Note: the PDK is modified. The flow below ran on ASAP7 with modified .lib files, in which the cells' delays, pin capacitances and power were randomly rescaled. The results are therefore not those of the original ASAP7. The other PDK files (.lef, .gds, wire RC) are unchanged.

[src/rtl/keypad_entry.sv]
`default_nettype none
// ============================================================================
// Module   : keypad_entry
// Purpose  : Keypad front-end for the number-guessing game. Synchronises and
//            debounces the raw 12-key vector, decodes single presses and
//            builds a two-digit decimal entry with a one-cycle enter strobe.
// Ports    : clk        - system clock, rising edge
//            rst        - asynchronous reset, active low
//            keypad_in  - raw key levels, 1 = pressed
//                         bit0..8 = '1'..'9', bit9 = '*', bit10 = '0', bit11 = '#'
//            dig_tens   - BCD tens digit of the live entry
//            dig_ones   - BCD ones digit of the live entry
//            dig_count  - digits entered (0..2)
//            value      - live binary value, dig_tens*10 + dig_ones
//            enter      - one-cycle strobe on an accepted '*'
//            entry      - value captured at the last enter
// Revision : 1.0 - initial release
// ============================================================================
module keypad_entry #(
  parameter int DB_CYCLES = 100000
) (
  input  logic        clk,
  input  logic        rst,
  input  logic [11:0] keypad_in,
  output logic [3:0]  dig_tens,
  output logic [3:0]  dig_ones,
  output logic [1:0]  dig_count,
  output logic [6:0]  value,
  output logic        enter,
  output logic [6:0]  entry
);

  localparam int            CW        = $clog2(DB_CYCLES);
  localparam logic [CW-1:0] C_CNT_MAX = CW'(DB_CYCLES - 1);

  typedef enum logic [0:0] {
    S_IDLE = 1'b0,
    S_HELD = 1'b1
  } state_t;

  // --------------------------------------------------------------------------
  // Synchroniser and debouncer
  // --------------------------------------------------------------------------
  logic [11:0]   r_sync1;
  logic [11:0]   r_sync2;
  logic [11:0]   r_prev;
  logic [11:0]   r_db;
  logic [CW-1:0] r_cnt;
  logic [CW-1:0] w_cnt_next;
  logic          w_stable;

  // The counter tracks how many consecutive cycles the synced vector has
  // matched its previous sample; db_keys loads on the cycle the count
  // reaches DB_CYCLES-1 and keeps reloading the same value while saturated.
  always_comb begin
    w_stable   = (r_sync2 == r_prev);
    w_cnt_next = r_cnt;
    if (!w_stable) begin
      w_cnt_next = '0;
    end else if (r_cnt != C_CNT_MAX) begin
      w_cnt_next = r_cnt + CW'(1);
    end
  end

  always_ff @(posedge clk or negedge rst) begin
    if (!rst) begin
      r_sync1 <= '0;
      r_sync2 <= '0;
      r_prev  <= '0;
      r_cnt   <= '0;
      r_db    <= '0;
    end else begin
      r_sync1 <= keypad_in;
      r_sync2 <= r_sync1;
      r_prev  <= r_sync2;
      r_cnt   <= w_cnt_next;
      if (w_stable && (w_cnt_next == C_CNT_MAX)) begin
        r_db <= r_sync2;
      end
    end
  end

  // --------------------------------------------------------------------------
  // Key decode
  // --------------------------------------------------------------------------
  logic       w_one_hot;
  logic [3:0] w_idx;
  logic       w_is_digit;
  logic [3:0] w_digit;

  always_comb begin
    // x & (x-1) clears the lowest set bit, so zero means at most one key.
    w_one_hot = (r_db != 12'd0) && ((r_db & (r_db - 12'd1)) == 12'd0);
    w_idx     = 4'd0;
    for (int i = 0; i < 12; i++) begin
      if (r_db[i]) begin
        w_idx = 4'(i);
      end
    end
    w_is_digit = (w_idx <= 4'd8) || (w_idx == 4'd10);
    w_digit    = (w_idx == 4'd10) ? 4'd0 : (w_idx + 4'd1);
  end

  // --------------------------------------------------------------------------
  // Press FSM and entry registers
  // --------------------------------------------------------------------------
  state_t     r_state;
  state_t     w_state_next;
  logic [3:0] w_tens_next;
  logic [3:0] w_ones_next;
  logic [1:0] w_count_next;
  logic       w_enter_next;
  logic [6:0] w_entry_next;

  assign value = {dig_tens, 3'b000} + {2'b00, dig_tens, 1'b0} + {3'b000, dig_ones};

  always_comb begin
    w_state_next = r_state;
    w_tens_next  = dig_tens;
    w_ones_next  = dig_ones;
    w_count_next = dig_count;
    w_enter_next = 1'b0;
    w_entry_next = entry;
    case (r_state)
      S_IDLE: begin
        if (w_one_hot) begin
          w_state_next = S_HELD;
          if (w_is_digit) begin
            // Rolling shift keeps the two most recent digits.
            w_tens_next = dig_ones;
            w_ones_next = w_digit;
            if (dig_count != 2'd2) begin
              w_count_next = dig_count + 2'd1;
            end
          end else if (w_idx == 4'd11) begin
            w_tens_next  = 4'd0;
            w_ones_next  = 4'd0;
            w_count_next = 2'd0;
          end else if (dig_count != 2'd0) begin
            // '*': capture the pre-clear value on the same edge as the clear.
            w_enter_next = 1'b1;
            w_entry_next = value;
            w_tens_next  = 4'd0;
            w_ones_next  = 4'd0;
            w_count_next = 2'd0;
          end
        end else if (r_db != 12'd0) begin
          // Chord: lock out until every key is released.
          w_state_next = S_HELD;
        end
      end
      S_HELD: begin
        if (r_db == 12'd0) begin
          w_state_next = S_IDLE;
        end
      end
      default: begin
        w_state_next = S_IDLE;
      end
    endcase
  end

  always_ff @(posedge clk or negedge rst) begin
    if (!rst) begin
      r_state   <= S_IDLE;
      dig_tens  <= 4'd0;
      dig_ones  <= 4'd0;
      dig_count <= 2'd0;
      enter     <= 1'b0;
      entry     <= 7'd0;
    end else begin
      r_state   <= w_state_next;
      dig_tens  <= w_tens_next;
      dig_ones  <= w_ones_next;
      dig_count <= w_count_next;
      enter     <= w_enter_next;
      entry     <= w_entry_next;
    end
  end

endmodule
`default_nettype wire

[config.mk]
export PLATFORM = asap7
export DESIGN_NAME = keypad_entry
export DESIGN_NICKNAME = d
export VERILOG_FILES = /design/src/rtl/keypad_entry.sv
export SDC_FILE = /design/constraint.sdc
export NUM_CORES = 1
export LEC_CHECK = 0
export BC_NLDM_LIB_FILES = /design/modified/asap7sc7p5t_AO_RVT_FF_nldm_211120.lib /design/modified/asap7sc7p5t_INVBUF_RVT_FF_nldm_220122.lib /design/modified/asap7sc7p5t_OA_RVT_FF_nldm_211120.lib /design/modified/asap7sc7p5t_SIMPLE_RVT_FF_nldm_211120.lib /design/modified/asap7sc7p5t_SEQ_RVT_FF_nldm_220123.lib
export BUFFER_PORTS_ARGS = -buffer_cell BUFx2_ASAP7_75t_R
export CAP_MARGIN = 20
export CORE_UTILIZATION = 57
export CORNER = BC
export CTS_CLUSTER_SIZE = 10
export DETAILED_ROUTE_END_ITERATION = 10
export PLACE_DENSITY = 0.82
export RECOVER_POWER = 50
export SLEW_MARGIN = 20
export SYNTH_ARGS = -nofsm -noshare
export SYNTH_HDL_FRONTEND = slang
export SYNTH_SLANG_ARGS = --single-unit
[constraint.sdc]
# times in ps, capacitances in fF
create_clock -name clk -period 360 [get_ports clk]
set_input_delay 72 -clock clk [delete_from_list [all_inputs] [get_ports clk]]
set_output_delay 72 -clock clk [all_outputs]
set_load 2 [all_outputs]
[asap7_excerpts/config.mk]
# Some lines of asap7/config.mk
# A value set with ?= is a default, which the design's own settings replace.
export DONT_USE_CELLS          = *x1p*_ASAP7* *xp*_ASAP7*
export DONT_USE_CELLS          += SDF* ICG*
export MIN_ROUTING_LAYER       ?= M2
export MIN_CLK_ROUTING_LAYER   ?= M4
export MAX_ROUTING_LAYER       ?= M7
[asap7_excerpts/tech.lef]
# Some lines of asap7/lef/asap7_tech_1x_201209.lef
LAYER M2
  TYPE ROUTING ;
  DIRECTION HORIZONTAL ;
  WIDTH 0.018 ;
  PITCH 0.045 0.036 ;
END M2
LAYER M3
  TYPE ROUTING ;
  DIRECTION VERTICAL ;
  PITCH 0.036 ;
  WIDTH 0.018 ;
END M3
LAYER M4
  TYPE ROUTING ;
  DIRECTION HORIZONTAL ;
  PITCH 0.048 ;
  WIDTH 0.024 ;
END M4
LAYER M5
  TYPE ROUTING ;
  DIRECTION VERTICAL ;
  PITCH 0.048 ;
  WIDTH 0.024 ;
END M5
LAYER M6
  TYPE ROUTING ;
  DIRECTION HORIZONTAL ;
  PITCH 0.064 ;
  WIDTH 0.032 ;
END M6
LAYER M7
  TYPE ROUTING ;
  DIRECTION VERTICAL ;
  PITCH 0.064 ;
  WIDTH 0.032 ;
  TYPE ROUTING ;
  DIRECTION VERTICAL ;
END M7
# Some lines of asap7/lef/asap7sc7p5t_28_R_1x_220121a.lef
SITE asap7sc7p5t
  CLASS CORE ;
  SIZE 0.054 BY 0.270 ;
END asap7sc7p5t
[asap7_excerpts/setRC.tcl]
# Some lines of asap7/setRC.tcl
# Resistance in kohm and capacitance in fF, per um of wire. Final timing uses extracted values instead.
set_layer_rc -layer M2 -resistance 4.62311E-02 -capacitance 1.84542E-01
set_layer_rc -layer M3 -resistance 3.63251E-02 -capacitance 1.53955E-01
set_layer_rc -layer M4 -resistance 2.03083E-02 -capacitance 1.89434E-01
set_layer_rc -layer M5 -resistance 1.93005E-02 -capacitance 1.71593E-01
set_layer_rc -layer M6 -resistance 1.18619E-02 -capacitance 1.76146E-01
set_layer_rc -layer M7 -resistance 1.25311E-02 -capacitance 1.47030E-01
set_wire_rc -signal -resistance 3.23151E-02 -capacitance 1.73323E-01
set_wire_rc -clock -resistance 5.13971E-02 -capacitance 1.44549E-01
[asap7_excerpts/modified/cells.lib]
/* modified .lib: these are not the original PDK's values */
/* An excerpt, not the whole library; the values are the modified ones that the flow read. It holds,
   for a selection of cell families, the type with the most total area after synthesis (run 1). Some
   cells of the worst setup path after layout (run 1) are included. Delay tables are given for some
   arcs of that path, cut to the rows and columns near its slews and loads. Of an arc's conditions,
   only those that set its delay on the path are kept. The other tables are samples, cut to their
   first index points. All files have the units and conditions of the first. Everything else is left
   out. */
/* /design/modified/asap7sc7p5t_AO_RVT_FF_nldm_211120.lib (modified) */
library (asap7sc7p5t_AO_RVT_FF_nldm_211120) {
  delay_model : table_lookup;
  capacitive_load_unit (1,ff);
  leakage_power_unit : "1pW";
  time_unit : "1ps";
  voltage_unit : "1V";
  input_threshold_pct_fall : 50;
  input_threshold_pct_rise : 50;
  nom_voltage : 0.77;
  output_threshold_pct_fall : 50;
  output_threshold_pct_rise : 50;
  slew_lower_threshold_pct_fall : 10;
  slew_lower_threshold_pct_rise : 10;
  slew_upper_threshold_pct_fall : 90;
  slew_upper_threshold_pct_rise : 90;
  lu_table_template (delay_template_7x7_x1) {
    variable_1 : input_net_transition;
    variable_2 : total_output_net_capacitance;
  }
  cell (AOI21x1_ASAP7_75t_R) {
    area : 0.11664;
    leakage_power () {
      value : 80.7926;
    }
    pin (Y) {
      direction : output;
      function : "(!A1 * !B) + (!A2 * !B)";
      max_capacitance : 23.04;
      timing () {
        related_pin : "A1";
        timing_sense : negative_unate;
        timing_type : combinational;
        cell_rise (delay_template_7x7_x1) {
          index_1 ("5, 10");
          index_2 ("0.36, 0.72, 1.44");
          values ( \
            "5.49069, 6.44402, 8.26045", \
            "6.35568, 7.41549, 9.26339" \
          );
        }
      }
    }
    pin (A1) {
      direction : input;
      capacitance : 1.48775;
      rise_capacitance : 1.46794;
      fall_capacitance : 1.48775;
    }
    pin (A2) {
      direction : input;
      capacitance : 1.30772;
      rise_capacitance : 1.30661;
      fall_capacitance : 1.30772;
    }
    pin (B) {
      direction : input;
      capacitance : 1.48994;
      rise_capacitance : 1.48994;
      fall_capacitance : 1.48696;
    }
  }
}
/* /design/modified/asap7sc7p5t_INVBUF_RVT_FF_nldm_220122.lib (modified) */
library (asap7sc7p5t_INVBUF_RVT_FF_nldm_211120) {
  lu_table_template (delay_template_7x7_x1) {
    variable_1 : input_net_transition;
    variable_2 : total_output_net_capacitance;
  }
  power_lut_template (power_template_7x7_x1) {
    variable_1 : input_transition_time;
    variable_2 : total_output_net_capacitance;
  }
  cell (BUFx2_ASAP7_75t_R) {
    area : 0.0729;
    leakage_power () {
      value : 119.161;
    }
    pin (Y) {
      direction : output;
      function : "A";
      max_capacitance : 92.16;
    }
    pin (A) {
      direction : input;
      capacitance : 0.490486;
      rise_capacitance : 0.490486;
      fall_capacitance : 0.4902;
    }
  }
  cell (BUFx3_ASAP7_75t_R) {
    area : 0.08748;
    pin (Y) {
      direction : output;
      function : "A";
      max_capacitance : 92.16;
      timing () {
        related_pin : "A";
        timing_sense : positive_unate;
        timing_type : combinational;
        cell_rise (delay_template_7x7_x1) {
          index_1 ("10, 20");
          index_2 ("1.44, 2.88");
          values ( \
            "12.8652, 14.482", \
            "15.509, 17.1451" \
          );
        }
      }
    }
    pin (A) {
      direction : input;
      capacitance : 0.589486;
      rise_capacitance : 0.589361;
      fall_capacitance : 0.589486;
    }
  }
  cell (INVx1_ASAP7_75t_R) {
    area : 0.04374;
    leakage_power () {
      value : 33.2685;
    }
    pin (Y) {
      direction : output;
      function : "!A";
      max_capacitance : 46.08;
      timing () {
        related_pin : "A";
        timing_sense : negative_unate;
        timing_type : combinational;
        cell_rise (delay_template_7x7_x1) {
          index_1 ("10, 20, 40, 80");
          index_2 ("0.72, 1.44, 2.88");
          values ( \
            "9.39056, 12.4568, 17.8752", \
            "12.3346, 16.4075, 22.8255", \
            "16.4473, 21.8484, 30.4458", \
            "22.1064, 29.5221, 40.9826" \
          );
        }
        cell_fall (delay_template_7x7_x1) {
          index_1 ("20, 40");
          index_2 ("1.44, 2.88");
          values ( \
            "14.4275, 20.3896", \
            "18.4837, 26.5459" \
          );
        }
      }
      internal_power () {
        related_pin : "A";
        rise_power (power_template_7x7_x1) {
          index_1 ("5, 10");
          index_2 ("0.72, 1.44");
          values ( \
            "0.0983518, 0.101293", \
            "0.0946959, 0.0964662" \
          );
        }
      }
    }
    pin (A) {
      direction : input;
      capacitance : 0.779436;
      rise_capacitance : 0.779393;
      fall_capacitance : 0.779436;
    }
  }
}
/* /design/modified/asap7sc7p5t_OA_RVT_FF_nldm_211120.lib (modified) */
library (asap7sc7p5t_OA_RVT_FF_nldm_211120) {
  lu_table_template (delay_template_7x7_x1) {
    variable_1 : input_net_transition;
    variable_2 : total_output_net_capacitance;
  }
  cell (OA21x2_ASAP7_75t_R) {
    area : 0.10206;
    leakage_power () {
      value : 177.589;
    }
    pin (Y) {
      direction : output;
      function : "(A1 * B) + (A2 * B)";
      max_capacitance : 92.16;
      timing () {
        related_pin : "A1";
        timing_sense : positive_unate;
        timing_type : combinational;
        cell_rise (delay_template_7x7_x1) {
          index_1 ("5, 10");
          index_2 ("1.44, 2.88, 5.76");
          values ( \
            "18.6205, 21.6333, 26.7939", \
            "20.3604, 23.3739, 28.5305" \
          );
        }
      }
    }
    pin (A1) {
      direction : input;
      capacitance : 0.494686;
      rise_capacitance : 0.488096;
      fall_capacitance : 0.494686;
    }
    pin (A2) {
      direction : input;
      capacitance : 0.518792;
      rise_capacitance : 0.518792;
      fall_capacitance : 0.518737;
    }
    pin (B) {
      direction : input;
      capacitance : 0.509057;
      rise_capacitance : 0.509057;
      fall_capacitance : 0.503402;
    }
  }
}
/* /design/modified/asap7sc7p5t_SIMPLE_RVT_FF_nldm_211120.lib (modified) */
library (asap7sc7p5t_SIMPLE_RVT_FF_nldm_250407) {
  lu_table_template (delay_template_7x7) {
    variable_1 : input_net_transition;
    variable_2 : total_output_net_capacitance;
  }
  power_lut_template (power_template_7x7) {
    variable_1 : input_transition_time;
    variable_2 : total_output_net_capacitance;
  }
  cell (AND5x1_ASAP7_75t_R) {
    area : 0.11664;
    cell_leakage_power : 54.0516;
    leakage_power () {
      value : 54.0516;
    }
    pin (Y) {
      direction : output;
      function : "(A * B * C * D * E)";
      max_capacitance : 368.64;
      timing () {
        related_pin : "A";
        timing_sense : positive_unate;
        timing_type : combinational;
        cell_rise (delay_template_7x7) {
          index_1 ("5, 10");
          index_2 ("5.76, 11.52, 23.04");
          values ( \
            "41.7843, 58.992, 91.9047", \
            "43.0282, 60.2236, 93.1517" \
          );
        }
      }
    }
    pin (A) {
      direction : input;
      capacitance : 0.582754;
      rise_capacitance : 0.580831;
      fall_capacitance : 0.582754;
    }
    pin (B) {
      direction : input;
      capacitance : 0.53667;
      rise_capacitance : 0.53667;
      fall_capacitance : 0.526235;
    }
    pin (C) {
      direction : input;
      capacitance : 0.535215;
      rise_capacitance : 0.535215;
      fall_capacitance : 0.52385;
    }
    pin (D) {
      direction : input;
      capacitance : 0.534883;
      rise_capacitance : 0.534883;
      fall_capacitance : 0.522895;
    }
    pin (E) {
      direction : input;
      capacitance : 0.577217;
      rise_capacitance : 0.577217;
      fall_capacitance : 0.564334;
    }
  }
  cell (FAx1_ASAP7_75t_R) {
    area : 0.20412;
    cell_leakage_power : 231.234;
    leakage_power () {
      value : 231.234;
    }
    pin (CON) {
      direction : output;
      function : "(!A * !B) + (!A * !CI) + (!B * !CI)";
      max_capacitance : 46.08;
      timing () {
        related_pin : "A";
        timing_sense : negative_unate;
        timing_type : combinational;
        when : "(B * !CI)";
        cell_rise (delay_template_7x7) {
          index_1 ("20, 40");
          index_2 ("0.72, 1.44");
          values ( \
            "17.1627, 20.8034", \
            "20.7732, 24.9536" \
          );
        }
      }
    }
    pin (SN) {
      direction : output;
      function : "(A * B * !CI) + (A * !B * CI) + (!A * B * CI) + (!A * !B * !CI)";
      max_capacitance : 46.08;
      timing () {
        related_pin : "A";
        timing_sense : non_unate;
        timing_type : combinational;
        cell_fall (delay_template_7x7) {
          index_1 ("10, 20, 40");
          index_2 ("0.72, 1.44");
          values ( \
            "27.1035, 35.8263", \
            "29.3194, 38.1302", \
            "33.0527, 42.212" \
          );
        }
      }
      timing () {
        related_pin : "CI";
        timing_sense : non_unate;
        timing_type : combinational;
        cell_rise (delay_template_7x7) {
          index_1 ("20, 40");
          index_2 ("0.72, 1.44");
          values ( \
            "28.135, 36.8572", \
            "32.038, 41.656" \
          );
        }
      }
    }
    pin (A) {
      direction : input;
      capacitance : 1.59376;
      rise_capacitance : 1.59376;
      fall_capacitance : 1.59229;
    }
    pin (B) {
      direction : input;
      capacitance : 1.74874;
      rise_capacitance : 1.74619;
      fall_capacitance : 1.74874;
    }
    pin (CI) {
      direction : input;
      capacitance : 1.28801;
      rise_capacitance : 1.28625;
      fall_capacitance : 1.28801;
    }
  }
  cell (NAND2x1_ASAP7_75t_R) {
    area : 0.08748;
    cell_leakage_power : 59.8787;
    leakage_power () {
      value : 59.8787;
    }
    pin (Y) {
      direction : output;
      function : "(!A) + (!B)";
      max_capacitance : 46.08;
      timing () {
        related_pin : "A";
        timing_sense : negative_unate;
        timing_type : combinational;
        cell_rise (delay_template_7x7) {
          index_1 ("5, 10, 20");
          index_2 ("0.72, 1.44, 2.88");
          values ( \
            "12.4855, 15.7091, 21.9754", \
            "15.1243, 18.3672, 24.6761", \
            "19.7938, 23.6523, 30.21" \
          );
        }
      }
    }
    pin (A) {
      direction : input;
      capacitance : 1.1653;
      rise_capacitance : 1.1653;
      fall_capacitance : 1.12893;
    }
    pin (B) {
      direction : input;
      capacitance : 1.16699;
      rise_capacitance : 1.16526;
      fall_capacitance : 1.16699;
    }
  }
  cell (NOR2x1_ASAP7_75t_R) {
    area : 0.08748;
    cell_leakage_power : 49.5427;
    leakage_power () {
      value : 49.5427;
    }
    pin (Y) {
      direction : output;
      function : "(!A * !B)";
      max_capacitance : 46.08;
      timing () {
        related_pin : "A";
        timing_sense : negative_unate;
        timing_type : combinational;
        cell_rise (delay_template_7x7) {
          index_1 ("5, 10, 20");
          index_2 ("0.72, 1.44");
          values ( \
            "5.83477, 7.45926", \
            "6.88282, 8.55916", \
            "8.23304, 10.2317" \
          );
        }
      }
    }
    pin (A) {
      direction : input;
      capacitance : 0.926024;
      rise_capacitance : 0.894838;
      fall_capacitance : 0.926024;
    }
    pin (B) {
      direction : input;
      capacitance : 0.938561;
      rise_capacitance : 0.938561;
      fall_capacitance : 0.936895;
    }
  }
  cell (OR2x2_ASAP7_75t_R) {
    area : 0.08748;
    cell_leakage_power : 89.7112;
    leakage_power () {
      value : 89.7112;
    }
    pin (Y) {
      direction : output;
      function : "(A) + (B)";
      max_capacitance : 92.16;
      timing () {
        related_pin : "A";
        timing_sense : positive_unate;
        timing_type : combinational;
        cell_rise (delay_template_7x7) {
          index_1 ("5, 10, 20");
          index_2 ("1.44, 2.88, 5.76");
          values ( \
            "16.5691, 19.3012, 24.1177", \
            "18.3795, 21.1046, 25.9299", \
            "21.7916, 24.5166, 29.3292" \
          );
        }
      }
    }
    pin (A) {
      direction : input;
      capacitance : 0.643013;
      rise_capacitance : 0.628892;
      fall_capacitance : 0.643013;
    }
    pin (B) {
      direction : input;
      capacitance : 0.640687;
      rise_capacitance : 0.640687;
      fall_capacitance : 0.640048;
    }
  }
  cell (TIEHIx1_ASAP7_75t_R) {
    area : 0.04374;
    cell_leakage_power : 0.942682;
    leakage_power () {
      value : 0.942682;
    }
    pin (H) {
      direction : output;
      function : "1";
    }
  }
  cell (XNOR2x2_ASAP7_75t_R) {
    area : 0.16038;
    cell_leakage_power : 191.413;
    leakage_power () {
      value : 191.413;
    }
    pin (Y) {
      direction : output;
      function : "(A * B) + (!A * !B)";
      max_capacitance : 92.16;
      timing () {
        related_pin : "A";
        timing_sense : non_unate;
        timing_type : combinational;
        cell_rise (delay_template_7x7) {
          index_1 ("5, 10");
          index_2 ("1.44, 2.88, 5.76");
          values ( \
            "18.0397, 20.0123, 23.5539", \
            "19.0449, 21.0222, 24.5603" \
          );
        }
      }
      internal_power () {
        related_pin : "B";
        rise_power (power_template_7x7) {
          index_1 ("5, 10");
          index_2 ("1.44, 2.88");
          values ( \
            "1.47345, 1.4967", \
            "1.45937, 1.48123" \
          );
        }
      }
    }
    pin (A) {
      direction : input;
      capacitance : 1.16882;
      rise_capacitance : 1.1619;
      fall_capacitance : 1.16882;
    }
    pin (B) {
      direction : input;
      capacitance : 1.09549;
      rise_capacitance : 1.09549;
      fall_capacitance : 0.991674;
    }
  }
}
/* /design/modified/asap7sc7p5t_SEQ_RVT_FF_nldm_220123.lib (modified) */
library (asap7sc7p5t_SEQ_RVT_FF_nldm_220123) {
  lu_table_template (delay_template_7x7) {
    variable_1 : input_net_transition;
    variable_2 : total_output_net_capacitance;
  }
  power_lut_template (passive_power_template_7x1) {
    variable_1 : input_transition_time;
  }
  cell (DFFASRHQNx1_ASAP7_75t_R) {
    area : 0.37908;
    leakage_power () {
      value : 171.604;
    }
    pin (QN) {
      direction : output;
      function : "IQN";
      max_capacitance : 46.08;
      timing () {
        related_pin : "CLK";
        timing_sense : non_unate;
        timing_type : rising_edge;
        cell_fall (delay_template_7x7) {
          index_1 ("20, 40");
          index_2 ("1.44, 2.88, 5.76");
          values ( \
            "45.2216, 51.6101, 61.3373", \
            "49.4099, 55.7891, 65.5242" \
          );
        }
      }
    }
    pin (CLK) {
      direction : input;
      capacitance : 0.477994;
      rise_capacitance : 0.477994;
      fall_capacitance : 0.47781;
      internal_power () {
        when : "(!D * !RESETN * !SETN * !QN)";
        rise_power (passive_power_template_7x1) {
          index_1 ("5, 10, 20");
          values ( \
            "0.250875, 0.247245, 0.243729" \
          );
        }
      }
    }
    pin (D) {
      direction : input;
      capacitance : 0.592258;
      rise_capacitance : 0.592258;
      fall_capacitance : 0.589485;
    }
    pin (RESETN) {
      direction : input;
      capacitance : 0.762764;
      rise_capacitance : 0.762764;
      fall_capacitance : 0.760288;
    }
    pin (SETN) {
      direction : input;
      capacitance : 1.10624;
      rise_capacitance : 1.104;
      fall_capacitance : 1.10624;
    }
    ff (IQN,IQNN) {
      clear : "!SETN";
      clocked_on : "CLK";
      next_state : "!D";
      preset : "!RESETN";
    }
  }
}
The following results are with the modified .lib, not the original.
# Word level (Yosys, flattened, before mapping)
# Index checks and enable logic that the tools add are counted.
# totals
reg_bits,84
inputBits,14
out_inout_bits,25
wordCells,71
# op_classes
add_sub_neg,6
magnitude_cmp,1
n_eq_ne,7
mux,31
n_bitwise,4
n_reduce_logical,11
# op_table
operator,n
4-bit 2-to-1 mux,15
17-bit 2-to-1 mux,2
12-bit zero test,2
"17-bit by 1-bit adder with 17-bit output, second input constant",1
"17-bit == test, second input constant",1
"17-bit inequality test, second input constant",1
12-bit AND,1
12-bit == test,1
12-bit nonzero test,1
"12-bit by 1-bit subtractor with 12-bit output, second input constant",1
1-bit 2-to-1 mux,9
"4-bit == test, second input constant",2
2-bit 2-to-1 mux,4
7-bit by 4-bit adder with 7-bit output,1
7-bit by 5-bit adder with 7-bit output,1
5-bit AND reduction,1
"4-bit by 1-bit adder with 4-bit output, second input constant",1
"4-bit <= comparator, second input constant",1
4-bit AND reduction,1
1-bit NOT,3
3-bit AND reduction,1
3-bit nonzero test,1
"2-bit by 1-bit adder with 2-bit output, second input constant",1
1-bit logical AND,2
other kinds (5),5

# Longest topological paths before layout
# Gate-level depths: netlist (run 1).
# logic_depth
word_depth,16
depth_mapped,10
ltp_nobuf,9

# Worst setup path after synthesis (run 1)
# OpenSTA, ideal clock, no wires.
# synth_timing
path_kind,register -> register
from,register r_cnt[1]
to,register r_db[1]
setup_ps,15.2
arrival_ps,311.0
required_ps,344.8
slack_ps,33.7
stages_incl_launch_ff,11
n_path_buf,3
period_less_slack_ps,326.3
cell_sequence,DFFASRHQNx1 BUFx6f OR4x2 BUFx6f OR3x2 OA22x2 OR5x1 OR4x1 OR4x2 BUFx12f AOI21x1
# synth_between
elab_chain_len,5
elab_cells_between_ends,6
cone_classes,add/sub (1); eq/ne (2); mux (2); reduce/logical (1)
# synth_lines
element,line,rtl
from (decl),48,logic [CW-1:0] r_cnt;
from (signal assigned),76,r_cnt <= w_cnt_next;
17-bit by 1-bit adder with 17-bit output / 17-bit inequality test (equally long branches),"61, 60",
17-bit 2-to-1 mux *,60,end else if (r_cnt != C_CNT_MAX) begin
17-bit 2-to-1 mux *,58,if (!w_stable) begin
17-bit == test *,77,if (w_stable && (w_cnt_next == C_CNT_MAX)) begin
1-bit logical AND *,77,
to (signal assigned),78,r_db <= r_sync2;
to (decl),47,logic [11:0] r_db;
# Mark *: on every way between the ends. The rest lies on a longest branch, timed or not.
# A chain may end at the register's enable or synchronous reset.

# Worst setup path after layout (run 1)
# layout_timing
from,register dig_ones[3]
to,output port value[5]
# layout_between
elab_chain_len,1
# layout_lines
element,line,rtl
from (decl),26,"output logic [3:0] dig_ones,"
from (signal assigned),174,dig_ones <= w_ones_next;
7-bit by 4-bit adder with 7-bit output,115,"assign value = {dig_tens, 3'b000} + {2'b00, dig_tens, 1'b0} + {3'b000, dig_ones};"
to (decl),28,"output logic [6:0] value,"
# Every way passes these cells.

# Cells and area after synthesis (run 1), for the excerpt's cell types
# synth_cell_usage
cell,n,area_um2
DFFASRHQNx1,84,31.843
INVx1,65,2.843
XNOR2x2,17,2.726
AND5x1,16,1.866
AOI21x1,14,1.633
OA21x2,14,1.429
BUFx2,16,1.166
NAND2x1,13,1.137
FAx1,4,0.816
NOR2x1,8,0.700
OR2x2,8,0.700
BUFx3,2,0.175
TIEHIx1,1,0.044
other types (27),123,14.157
all cells,385,61.236

# Cell delays on the worst setup path of the routed design (run 1)
# Loads are pin plus wire capacitance. Wire resistance can move a delay away from a plain table lookup.
# layout_path_start
path_kind,register -> output
launch_clk_at_ps,47.2
# layout_arcs
cell,arc,edge_in_out,input_wire_delay_ps,in_slew_ps,load_fF,arc_delay_ps,out_arrival_ps
DFFASRHQNx1,CLK to QN,rise to fall,0.0,32.9,2.90,54.2,101.4
FAx1,CI to SN,fall to rise,0.3,27.6,0.98,32.9,134.6
INVx1,A to Y,rise to fall,0.1,30.2,1.70,17.7,152.4
FAx1,A to CON,fall to rise,0.1,22.2,0.83,18.1,170.6
INVx1,A to Y,rise to fall,0.1,26.3,1.45,15.7,186.3
FAx1,CI to CON,fall to rise,0.2,19.2,1.64,21.7,208.2
FAx1,A to SN,rise to fall,0.1,33.3,0.90,34.0,242.3
INVx1,A to Y,fall to rise,0.1,24.2,1.28,16.5,258.9
BUFx3,A to Y,rise to rise,0.1,19.8,2.14,16.2,275.2
# layout_capture
arrival_ps,275.3
required_ps,288.0
slack_ps,12.7

The following results are with the modified .lib, not the original.
==> results of run 1 <==
==> power breakdown <==
| part | internal [mW] | leakage [nW] | switching (mW) | total, mW |
|---|---|---|---|---|
| sequential | 0.174 | 8.14 | 0.00495 | 0.179 |
| combinational | 0.0111 | 27.4 | 0.0197 | 0.0308 |
| clock | 0.0533 | 1.50 | 0.130 | 0.183 |
==> cell usage in the layout, fill, tap and decap left out, types with 5 or more instances in the layout <==
master	instances
OAI21x1_ASAP7_75t_R	12
OAI22x1_ASAP7_75t_R	6
DFFASRHQNx1_ASAP7_75t_R	84
OA211x2_ASAP7_75t_R	6
AND2x2_ASAP7_75t_R	16
TIEHIx1_ASAP7_75t_R	84
AND4x1_ASAP7_75t_R	8
XNOR2x2_ASAP7_75t_R	17
AND3x1_ASAP7_75t_R	10
AO21x1_ASAP7_75t_R	7
BUFx2_ASAP7_75t_R	47
AND5x1_ASAP7_75t_R	16
OR2x2_ASAP7_75t_R	8
OA21x2_ASAP7_75t_R	14
BUFx3_ASAP7_75t_R	17
XOR2x2_ASAP7_75t_R	5
INVx1_ASAP7_75t_R	65
NAND2x1_ASAP7_75t_R	13
AOI21x1_ASAP7_75t_R	14
NOR2x1_ASAP7_75t_R	8
OR3x1_ASAP7_75t_R	7
==> flip-flops by register name, summed over array words and instances, names as in the netlist <==
name / cells
r_db: 12
r_sync2: 12
entry: 7
dig_tens: 4
dig_ones: 4
dig_count: 2
r_sync1: 12
r_cnt: 17
r_prev: 12
r_state: 1
enter: 1
==> worst max-delay path by stage <==
stage	endpoint	slack (ps)	cells after the start
global placement	r_db[4]	31	7
detailed placement	r_db[9]	27	7
finish	value[5]	13	8
global route	value[5]	-3	8
floorplan	r_db[1]	34	10
CTS	value[5]	3	8
==> logic make-up after synthesis <==
group,after synthesis,share of synthesized area
compound gates,66,0.127
xor+xnor,22,0.0576
fa+ha+maj,5,0.0155
buf+inv,99,0.100
flops,84,0.520
other cells,1,0.000714
simple gates,108,0.180
==> per-stage QoR <==
stage,area (um2),setup TNS (ps)
4_1_cts,69.6,0
6_report,70.0,0
3_3_place_gp,67.5,0
3_5_place_dp,67.5,0
5_1_grt,70.0,-2.83
2_1_floorplan,64.9,0
==> layout make-up <==
cell class | instances | area [um2]
fill | 508 | 35.8
inverter | 68 | 3.03
clock inverter | 5 | 0.700
multi-input combinational | 201 | 23.2
clock buffer | 11 | 1.09
sequential | 84 | 31.8
tap | 76 | 2.22
tie | 84 | 3.67
timing repair buffer | 55 | 4.26
==> repair_timing <==
item,CTS,global route
endpoints found under the setup margin,1,1
setup buffers,3,5
pin swaps,0,5
gates resized for setup,0,1
endpoints found under the hold margin,0,0
hold buffers,0,0
==> per-layer routing <==
metal	part of all wire	GRT usage	vias to the layer above	wire length, um
M1	-	-	1407	-
M6	0	0	0	0
M4	0.098	0.0282	16	91
M5	0.016	0.0188	0	15
M2	0.34	0.170	2044	318
M3	0.54	0.171	195	498
M7	0	0	-	0
==> results, run 1 <==
- The worst-case hold path end point is r_sync1[5].
- The wire-length estimate of the detail-placed layout is 690 um.
- After clock tree synthesis, the clock-pin slew on the worst setup and hold paths is 33 ps.
- After synthesis the cells add up to 61.2 um2.
- After layout, the minimum clock period comes to 347 ps.
- In this run the power density over the cells is 5620 nW/um2.
- The TritonCTS clock tree is done.
- The starting density of the core is 0.579.
- The final cell count without fillers is 584.
- The flow ran to the end, and the final reports show no timing, DRC or antenna violations.
- The flop and latch count out of synthesis is 84.
- The tightest min-delay check is of the input pin to flip-flop type.
- In this run the tool buffered the top-level ports with 38 buffer cells.
- Synthesis produced 385 cells.
- The first global-routing pass estimated 1580 um of wire.
- The total CTS buffers is 9.
- The region available for standard cell placement spans 106 um2.
- Counting instances, the worst hold path has a depth of 1.
- The clock root buffer is BUFx2_ASAP7_75t_R.
- The first-pass iteration count of the detailed router is 4.
- The post-route antenna net violation count is 0.
- The number of max-slew violations in the final report came to 0.
- The post-synthesis async set-or-reset flop share is 1.00.
- For this run, the number of Yosys warnings is 1.
- Together, buffers and inverters on the worst path number 4.
- The aggregate routed wire length is 924 um.
- The worst setup path is of the flip-flop to output port kind.
- The share of the yosys chip area belonging to registers is 0.520.
- The maximum net fanout on the critical path is 3.
- Broken down by cell family, the worst path's largest delay share belongs to adder cells.
- Counting stages on the worst path, the most repeated cell is FAx1_ASAP7_75t_R.
- The cell with the largest stage delay on the worst path is DFFASRHQNx1_ASAP7_75t_R.
- IR analysis of the VDD net gives a maximum drop of 3.01 mV.
- The worst slack at placement is 27.3 ps.
- The number of top-level pins is 39.
- In this run the critical register-to-register path is launched from r_cnt[2].
- The vias after detailed routing is 3662.
- The final cycle utilization of the critical path is 0.965.
- The post-synthesis area per instance is 0.159 um2.
- The number of distinct library cells after synthesis is 40.
- Timing would allow up to 2880 MHz.
- The overall fraction of global-route tracks in use is 0.0794.
- Of the post-synthesis cell area, the dominant cell type holds 0.520.
- The final setup violation count is 0.
- Counting along the longest clock path gives a buffer depth of 2.
- The commonest cells after synthesis are DFFASRHQNx1_ASAP7_75t_R, INVx1_ASAP7_75t_R, XNOR2x2_ASAP7_75t_R.
- The DRC violations left is 0.
- The via density per instance is 6.27.
- The data arrival time of the worst path is 275 ps.
- The weighted congestion reported at the end of routability-driven placement is 0.568.
- After detailed routing, the average wire length per cell comes to 1.58 um.
- The worst relative slew slack is 0.378.
- The largest area contributor in the synthesized netlist is DFFASRHQNx1_ASAP7_75t_R.
- The number of nets in the layout is 521.
- The count of standard-cell rows is 38.
- The delay of the slowest critical-path stage is 54 ps.
- The cell leakage power is 37.0 nW.
- The startpoint of the worst hold path is keypad_in[5].
- The sink count of the clock tree is 84.
- The number of global-route vias before repair is 3503.
- Counting tap cells, the placed design contains a total of 560 instances.
- In this run the worst setup path begins at dig_ones[3].
- For the worst-skew pair, the clock arrives at the later sink with an insertion delay of 47 ps.
- The worst path required time is 288 ps.
- For the pin with the worst max-slew slack, the measured transition is 199 ps.
- The total die area is 153 um2.
- Entering global routing, the biggest net connects 65 pins.
- The number of antenna diodes in the final layout is 0.
- The signal on the critical path passes through FAx1 -> INVx1 -> FAx1 -> INVx1 -> FAx1 -> FAx1 -> INVx1 -> BUFx3.
- The starting DRC count in detailed routing is 101.
- Yosys instantiated no cell more often than DFFASRHQNx1_ASAP7_75t_R.
- The final critical-path setup slack is 12.7 ps.
- The area added between synthesis and finish is 14.4%.
- The die is 12.4 um tall.
- The number of levels the H-tree was split into is 3.
- The worst hold slack after final layout is 20.0 ps.
- Clock skew on the completed layout was measured at 5.30 ps.
- The most instantiated flip-flop cell in the synthesis netlist is DFFASRHQNx1_ASAP7_75t_R.
- The overall power consumption is 393 uW.
- The logic depth of the worst register-to-register path is 7.
- The endpoint identified for the worst register-to-register timing path is r_db[4].
- The share of the core filled with cells in the final layout is 0.662.
- Across all register-to-register paths, the minimum setup slack is 16 ps.
- The layout cell share with drive strength beyond 1 is 0.297.
- The total overflow left after global routing is 0.
- The horizontal extent of the die is 12.4 um.
- After synthesis, the cell types taking the most area are DFFASRHQNx1_ASAP7_75t_R, INVx1_ASAP7_75t_R, XNOR2x2_ASAP7_75t_R.
- Setup repair after global routing could not meet its margin everywhere.
- The critical path capture point type is an output port.
- Across the run, the number of max-cap violations was 0.
- The hold violation count in the final report is 0.
- The type of origin of the critical path is a flip-flop.
(Power assumes the default switching activity.)
==> inputs of run 2 (changes only) <==
- RECOVER_POWER: 50 -> 25
The following results are with the modified .lib, not the original.
==> results, run 2 (synthesis gave the netlist of run 1 again) <==
- The TritonCTS clock tree is done.
- The worst slack at placement is 27.3 ps (unchanged).
- The final critical-path setup slack is 12.7 ps (+0.0893 ps).
- The starting DRC count in detailed routing is 98 (-3.0%).
- The first-pass GRT wire length is 1580 um (unchanged).
- The startpoint of the most critical register-to-register path is r_cnt[2].
- The logic depth of the worst register-to-register path was 7 (unchanged).
- In this run the clock root is driven by a BUFx2_ASAP7_75t_R.
- The number of top-level pins came to 39 (unchanged).
- The cell with the largest stage delay on the worst path is DFFASRHQNx1_ASAP7_75t_R.
- The number of global-route vias before repair was 3503 (unchanged).
- The flow ran to the end, and the final reports show no timing, DRC or antenna violations.
- The overall fraction of global-route tracks in use is 0.0794 (unchanged).
- The critical setup path kind is flip-flop to output port.
- For hold timing, the worst endpoint is r_sync1[5].
- The estimated wirelength of the detail-placed design is 690 um (unchanged).
- The library cells used most frequently in the layout, excluding fill and tap cells, are DFFASRHQNx1_ASAP7_75t_R, TIEHIx1_ASAP7_75t_R, INVx1_ASAP7_75t_R.
- The vertical extent of the die is 12.4 um (unchanged).
- The horizontal extent of the die is 12.4 um (unchanged).
- The core area came to 106 um2 (unchanged).
- The pin slew with the least headroom to its limit is 151 ps (-48.0 ps).
- The final cycle utilization of the critical path is 0.965 (about the same).
- The vias after detailed routing is 3674 (+0.33%).
- The final setup violation count was 0 (unchanged).
- The total overflow reported by the global router was 0 (unchanged).
- The first-pass iteration count of the detailed router is 4 (unchanged).
- The worst setup path is launched from a flip-flop.
- The peak ir drop on the vdd network came to 3.01 mV (about the same).
- The quantity of I/O buffers inserted on ports is 38 (unchanged).
- The number of nets in the layout is 521 (unchanged).
- The worst relative slew slack is 0.528 (+0.150).
- The minimum clock period after layout is 347 ps (-0.0893 ps).
- r_cnt holds more flip-flops than any other register.
- The diode insertion count for antenna repair was 0 (unchanged).
- The number of levels the H-tree was split into was 3 (unchanged).
- The critical register-to-register path endpoint is r_db[4].
- The detailed-route wire length per cell is 1.58 um (-0.11%).
- The share of the core filled with cells in the final layout came to 0.662 (about the same).
- The power density of the placed cells came to 5610 nW/um2 (about the same).
- The total die area is 153 um2 (unchanged).
- The max-cap check violation count is 0 (unchanged).
- The worst path required time is 288 ps (about the same).
- The path class of the tightest hold or removal check is input pin to flip-flop.
- The DRC violations left is 0 (unchanged).
- The number of buffers on the longest clock path is 2 (unchanged).
- The CTS clock-pin slew for the worst setup and hold paths came to 33 ps (about the same).
- The area added between synthesis and finish is 14.4% (about the same).
- The startpoint identified for the worst hold timing path is keypad_in[5].
- The maximum number of pins on one net before global-route repair is 65 (unchanged).
- The filler cell count in the final layout was 507 (-0.20%).
- The number of gates on the worst path with buffers counted is 8 (unchanged).
- The via density per instance is 6.29 (+0.33%).
- The delay of the slowest critical-path stage is 54 ps (about the same).
- The number of max-slew violations in the final report came to 0 (unchanged).
- The cell family contributing the most delay on the critical path is adder cells.
- The sink count of the clock tree is 84 (unchanged).
- The weighted congestion reported at the end of routability-driven placement is 0.568 (unchanged).
- The hold violation count in the final report is 0 (unchanged).
- Traced cell by cell, the critical path runs through FAx1 -> INVx1 -> FAx1 -> INVx1 -> FAx1 -> FAx1 -> INVx1 -> BUFx3.
- The maximum net fanout on the critical path is 3 (unchanged).
- The clock latency reported for the late side of the worst-skew pair came to 47 ps (about the same).
- The cell leakage power is 37.1 nW (about the same).
- The flip-flop count of the largest register after layout is 17 (unchanged).
- The layout cell share with drive strength beyond 1 was 0.297 (unchanged).
- The worst clock skew on the final layout is 5.11 ps (-0.191 ps).
- Setup repair after global routing could not meet its margin everywhere.
- The critical path capture point type is an output port.
- The starting density of the core came to 0.579 (unchanged).
- The critical path buffer and inverter count came to 4 (unchanged).
- Counting stages on the worst path, the most repeated cell is FAx1_ASAP7_75t_R.
- The aggregate routed wire length came to 923 um (-0.11%).
- The number of buffers inserted by hold repair at cts came to 0 (unchanged).
- The post-route antenna net violation count came to 0 (unchanged).
- The count of standard-cell rows was 38 (unchanged).
- The highest clock rate is 2880 MHz (about the same).
- The data arrival time of the worst path is 275 ps (about the same).
- The hold-critical path depth is 1 (unchanged).
- The total CTS buffers is 9 (unchanged).
- The reg-to-reg setup timing slack is 17 ps (about the same).
==> run 2: cell types whose count changed in the layout (fill, tap and decap cells not counted) <==
cell | previous run | this run
BUFx3_ASAP7_75t_R | 17 | 18
BUFx2_ASAP7_75t_R | 47 | 46
==> run 2: routing by layer <==
metal	up-vias	track usage	wire (um)
M5	0	0.0188	15
M2	2050	0.170	320
M7	-	0	0
M6	0	0	0
M1	1407	-	-
M3	199	0.171	493
M4	18	0.0282	94
==> run 2: metrics by stage <==
step                setup TNS, ps  area, um2  std cells  hold WS, ps  power, mW
global route                -2.83       70.1        584         14.9      0.410
detailed placement              0       67.5        560         34.8      0.215
global placement                0       67.5        560         34.2      0.215
finish                          0       70.1        584         20.1      0.393
CTS                             0       69.6        579         19.0      0.396
floorplan                       0       64.9        468         34.1      0.205
==> run 2: worst max path at each step <==
stage | to | from | slack [ps]
2_1_floorplan | r_db[1] | r_cnt[1] | 34
3_3_place_gp | r_db[4] | r_cnt[2] | 31
3_5_place_dp | r_db[9] | r_cnt[2] | 27
4_1_cts | value[5] | dig_ones[2] | 3
5_1_grt | value[5] | dig_ones[3] | -3
6_report | value[5] | dig_ones[3] | 13
==> run 2: timing repair <==
action                                  CTS  global route
gates resized for setup                   0             1
setup buffers                             3             5
cloned                                    0             0
pin swaps                                 0             5
endpoints found under the setup margin    1             1
==> run 2: area by class of cell <==
| type | count | area (um2) | share of cell area |
|---|---|---|---|
| Timing Repair Buffer | 55 | 4.27 | 0.0610 |
| Sequential cell | 84 | 31.8 | 0.455 |
| Clock buffer | 11 | 1.09 | 0.0156 |
| Clock inverter | 5 | 0.700 | 0.00999 |
| Tap cell | 76 | 2.22 | 0.0316 |
| Tie cell | 84 | 3.67 | 0.0524 |
| Multi-Input combinational cell | 201 | 23.2 | 0.332 |
| Inverter | 68 | 3.03 | 0.0433 |
==> run 2: power breakdown <==
group	total (mW)	switching (mW)	internal [mW]
sequential	0.179	0.00495	0.174
clock	0.183	0.130	0.0533
combinational	0.0309	0.0197	0.0112
==> inputs of run 3 (changes only) <==
- PLACE_DENSITY: 0.82 -> 0.78
The following results are with the modified .lib, not the original.
==> results, run 3 (synthesis gave the netlist of run 1 again) <==
- The run finished with clean final reports.
- The routed length on M4 is 83 um (-12%).
- The critical path is of the flip-flop to output port type.
- The hold violation count in the final report is 0 (unchanged).
- The number of buffers inserted by hold repair at cts was 0 (unchanged).
- The cell leakage power is 37.1 nW (about the same).
- The weighted congestion reported at the end of routability-driven placement is 0.581 (+2.4%).
- The flip-flop count of the largest register after layout is 17 (unchanged).
- The max-cap check violation count was 0 (unchanged).
- The critical register-to-register path endpoint is r_db[7].
- The DRC violations left is 0 (unchanged).
- The aggregate negative setup slack was 0 ps (unchanged).
- The maximum net fanout on the critical path was 2 (-1).
- The minimum clock period after layout is 344 ps (-2.96 ps).
- The first-pass GRT wire length came to 1610 um (+2.0%).
- The share of the core filled with cells in the final layout is 0.661 (-0.00124).
- The first-pass iteration count of the detailed router is 4 (unchanged).
- The peak ir drop on the vdd network was 2.01 mV (-33%).
- The sink count of the clock tree came to 84 (unchanged).
- In this run the top signal layer used is M5.
- The estimated wirelength of the detail-placed design is 700 um (+1.5%).
- The count of standard-cell rows is 38 (unchanged).
- The horizontal extent of the die was 12.4 um (unchanged).
- STA classifies the critical path endpoint as an output port.
- STA classifies the critical path startpoint as a flip-flop.
- The overall fraction of global-route tracks in use is 0.0810 (+0.00169).
- The starting density of the core is 0.579 (unchanged).
- The path with the worst hold slack has its endpoint at r_sync1[0].
- The highest clock rate came to 2900 MHz (+0.86%).
- The number of levels the H-tree was split into is 3 (unchanged).
- The total M3 wirelength after detailed routing is 510 um (+3.4%).
- The number of nets in the layout was 521 (unchanged).
- The total CTS buffers is 9 (unchanged).
- The startpoint of the worst hold path is keypad_in[0].
- The data arrival time of the worst path came to 272 ps (-3 ps).
- The total overflow reported by the global router is 0 (unchanged).
- Counting flops per register, the top entry is r_cnt.
- The maximum number of pins on one net before global-route repair is 47 (-28%).
- The power density of the placed cells is 5670 nW/um2 (+1.0%).
- The worst hold path belongs to the class input pin to flip-flop.
- The pin slew with the least headroom to its limit is 146 ps (-5.18 ps).
- The area added between synthesis and finish is 14.2%.
- The TritonCTS clock tree is done.
- The number of top-level pins was 39 (unchanged).
- The number of buffers on the longest clock path is 2 (unchanged).
- The worst clock skew on the final layout is 4.50 ps (-0.612 ps).
- The detailed-route wire length per cell was 1.61 um (+1.8%).
- The worst relative slew slack is 0.544 (+0.0162).
- The total die area is 153 um2 (unchanged).
- The worst hold slack after final layout came to 20.3 ps (+0.228 ps).
- The final cycle utilization of the critical path is 0.956 (-0.00823).
- The vertical extent of the die is 12.4 um (unchanged).
- The reg-to-reg setup timing slack is 23 ps (+6 ps).
- The diode insertion count for antenna repair is 0 (unchanged).
- The layout cell share with drive strength beyond 1 is 0.296 (-0.00139).
- The number of global-route vias before repair is 3482 (-0.60%).
- The CTS clock-pin slew for the worst setup and hold paths is 29 ps (-4 ps).
- The final setup violation count is 0 (unchanged).
- The logic depth of the worst register-to-register path is 7 (unchanged).
- The routed length on M2 is 324 um (+1.3%).
- The clock latency reported for the late side of the worst-skew pair is 47 ps (about the same).
- The worst register-to-register path begins at r_cnt[2].
- The post-route antenna net violation count is 0 (unchanged).
- Clock tree synthesis selected as its root buffer the cell BUFx2_ASAP7_75t_R.
- The vias after detailed routing is 3724 (+1.4%).
- The worst path required time is 288 ps (about the same).
- The quantity of I/O buffers inserted on ports was 38 (unchanged).
- The via density per instance is 6.39 (+1.5%).
- The aggregate routed wire length is 938 um (+1.6%).
- In the layout the commonest cells are DFFASRHQNx1_ASAP7_75t_R, TIEHIx1_ASAP7_75t_R, INVx1_ASAP7_75t_R.
- The number of cells upsized or downsized after cts is 0 (unchanged).
- Setup repair after global routing left no endpoint under its margin.
- The number of max-slew violations in the final report is 0 (unchanged).
- The starting DRC count in detailed routing is 144 (+47%).
- The core area is 106 um2 (unchanged).
- The hold-critical path depth came to 1 (unchanged).
==> run 3: how the worst max path moves through the flow <==
stage	from	cells past startpoint	slack, ps	end
floorplan	r_cnt[1]	10	34	r_db[1]
global placement	r_cnt[2]	7	36	r_db[4]
detailed placement	r_cnt[6]	7	32	r_db[7]
CTS	dig_ones[2]	8	3	value[5]
global route	dig_tens[0]	8	2	value[5]
finish	dig_tens[1]	8	16	value[5]
==> run 3: routing by layer <==
layer,vias to the layer above,global-route usage
M7,-,0
M6,0,0
M5,0,0.0269
M4,20,0.0237
M3,163,0.172
M2,2135,0.176
M1,1406,-
==> run 3: area by class of cell <==
class	instances	area [um2]
inverters	68	3.03
fillers	566	35.9
well taps	76	2.22
clock buffers	12	1.41
flip-flops and latches	84	31.8
repair buffers	55	4.26
tie cells	84	3.67
clock inverters	3	0.262
multi-input cells	201	23.2
==> run 3: power breakdown <==
part	total (mW)	switching [mW]	leakage, nW	internal (mW)
sequential	0.179	0.00499	8.14	0.174
clock	0.186	0.119	1.75	0.0666
combinational	0.0313	0.0199	27.2	0.0114
==> run 3: metrics by stage <==
stage | cells | total power, mW | setup slack [ps] | instance area [um2]
global placement | 561 | 0.215 | 35.5 | 67.6
global route | 583 | 0.412 | 2.50 | 69.9
floorplan | 468 | 0.205 | 33.7 | 64.9
finish | 583 | 0.397 | 15.7 | 69.9
CTS | 579 | 0.399 | 2.50 | 69.6
detailed placement | 561 | 0.216 | 31.7 | 67.6
==> run 3: critical path, stage by stage (launching register included) <==
cell	delay [ps]
DFFASRHQNx1_ASAP7_75t_R	49
XNOR2x2_ASAP7_75t_R	25
OR3x1_ASAP7_75t_R	29
FAx1_ASAP7_75t_R	17
INVx1_ASAP7_75t_R	15
FAx1_ASAP7_75t_R	22
FAx1_ASAP7_75t_R	34
INVx1_ASAP7_75t_R	16
BUFx2_ASAP7_75t_R	18
==> run 3: what timing repair did <==
action,CTS,global route
setup buffers,3,4
endpoints found under the setup margin,1,2
pin swaps,0,4
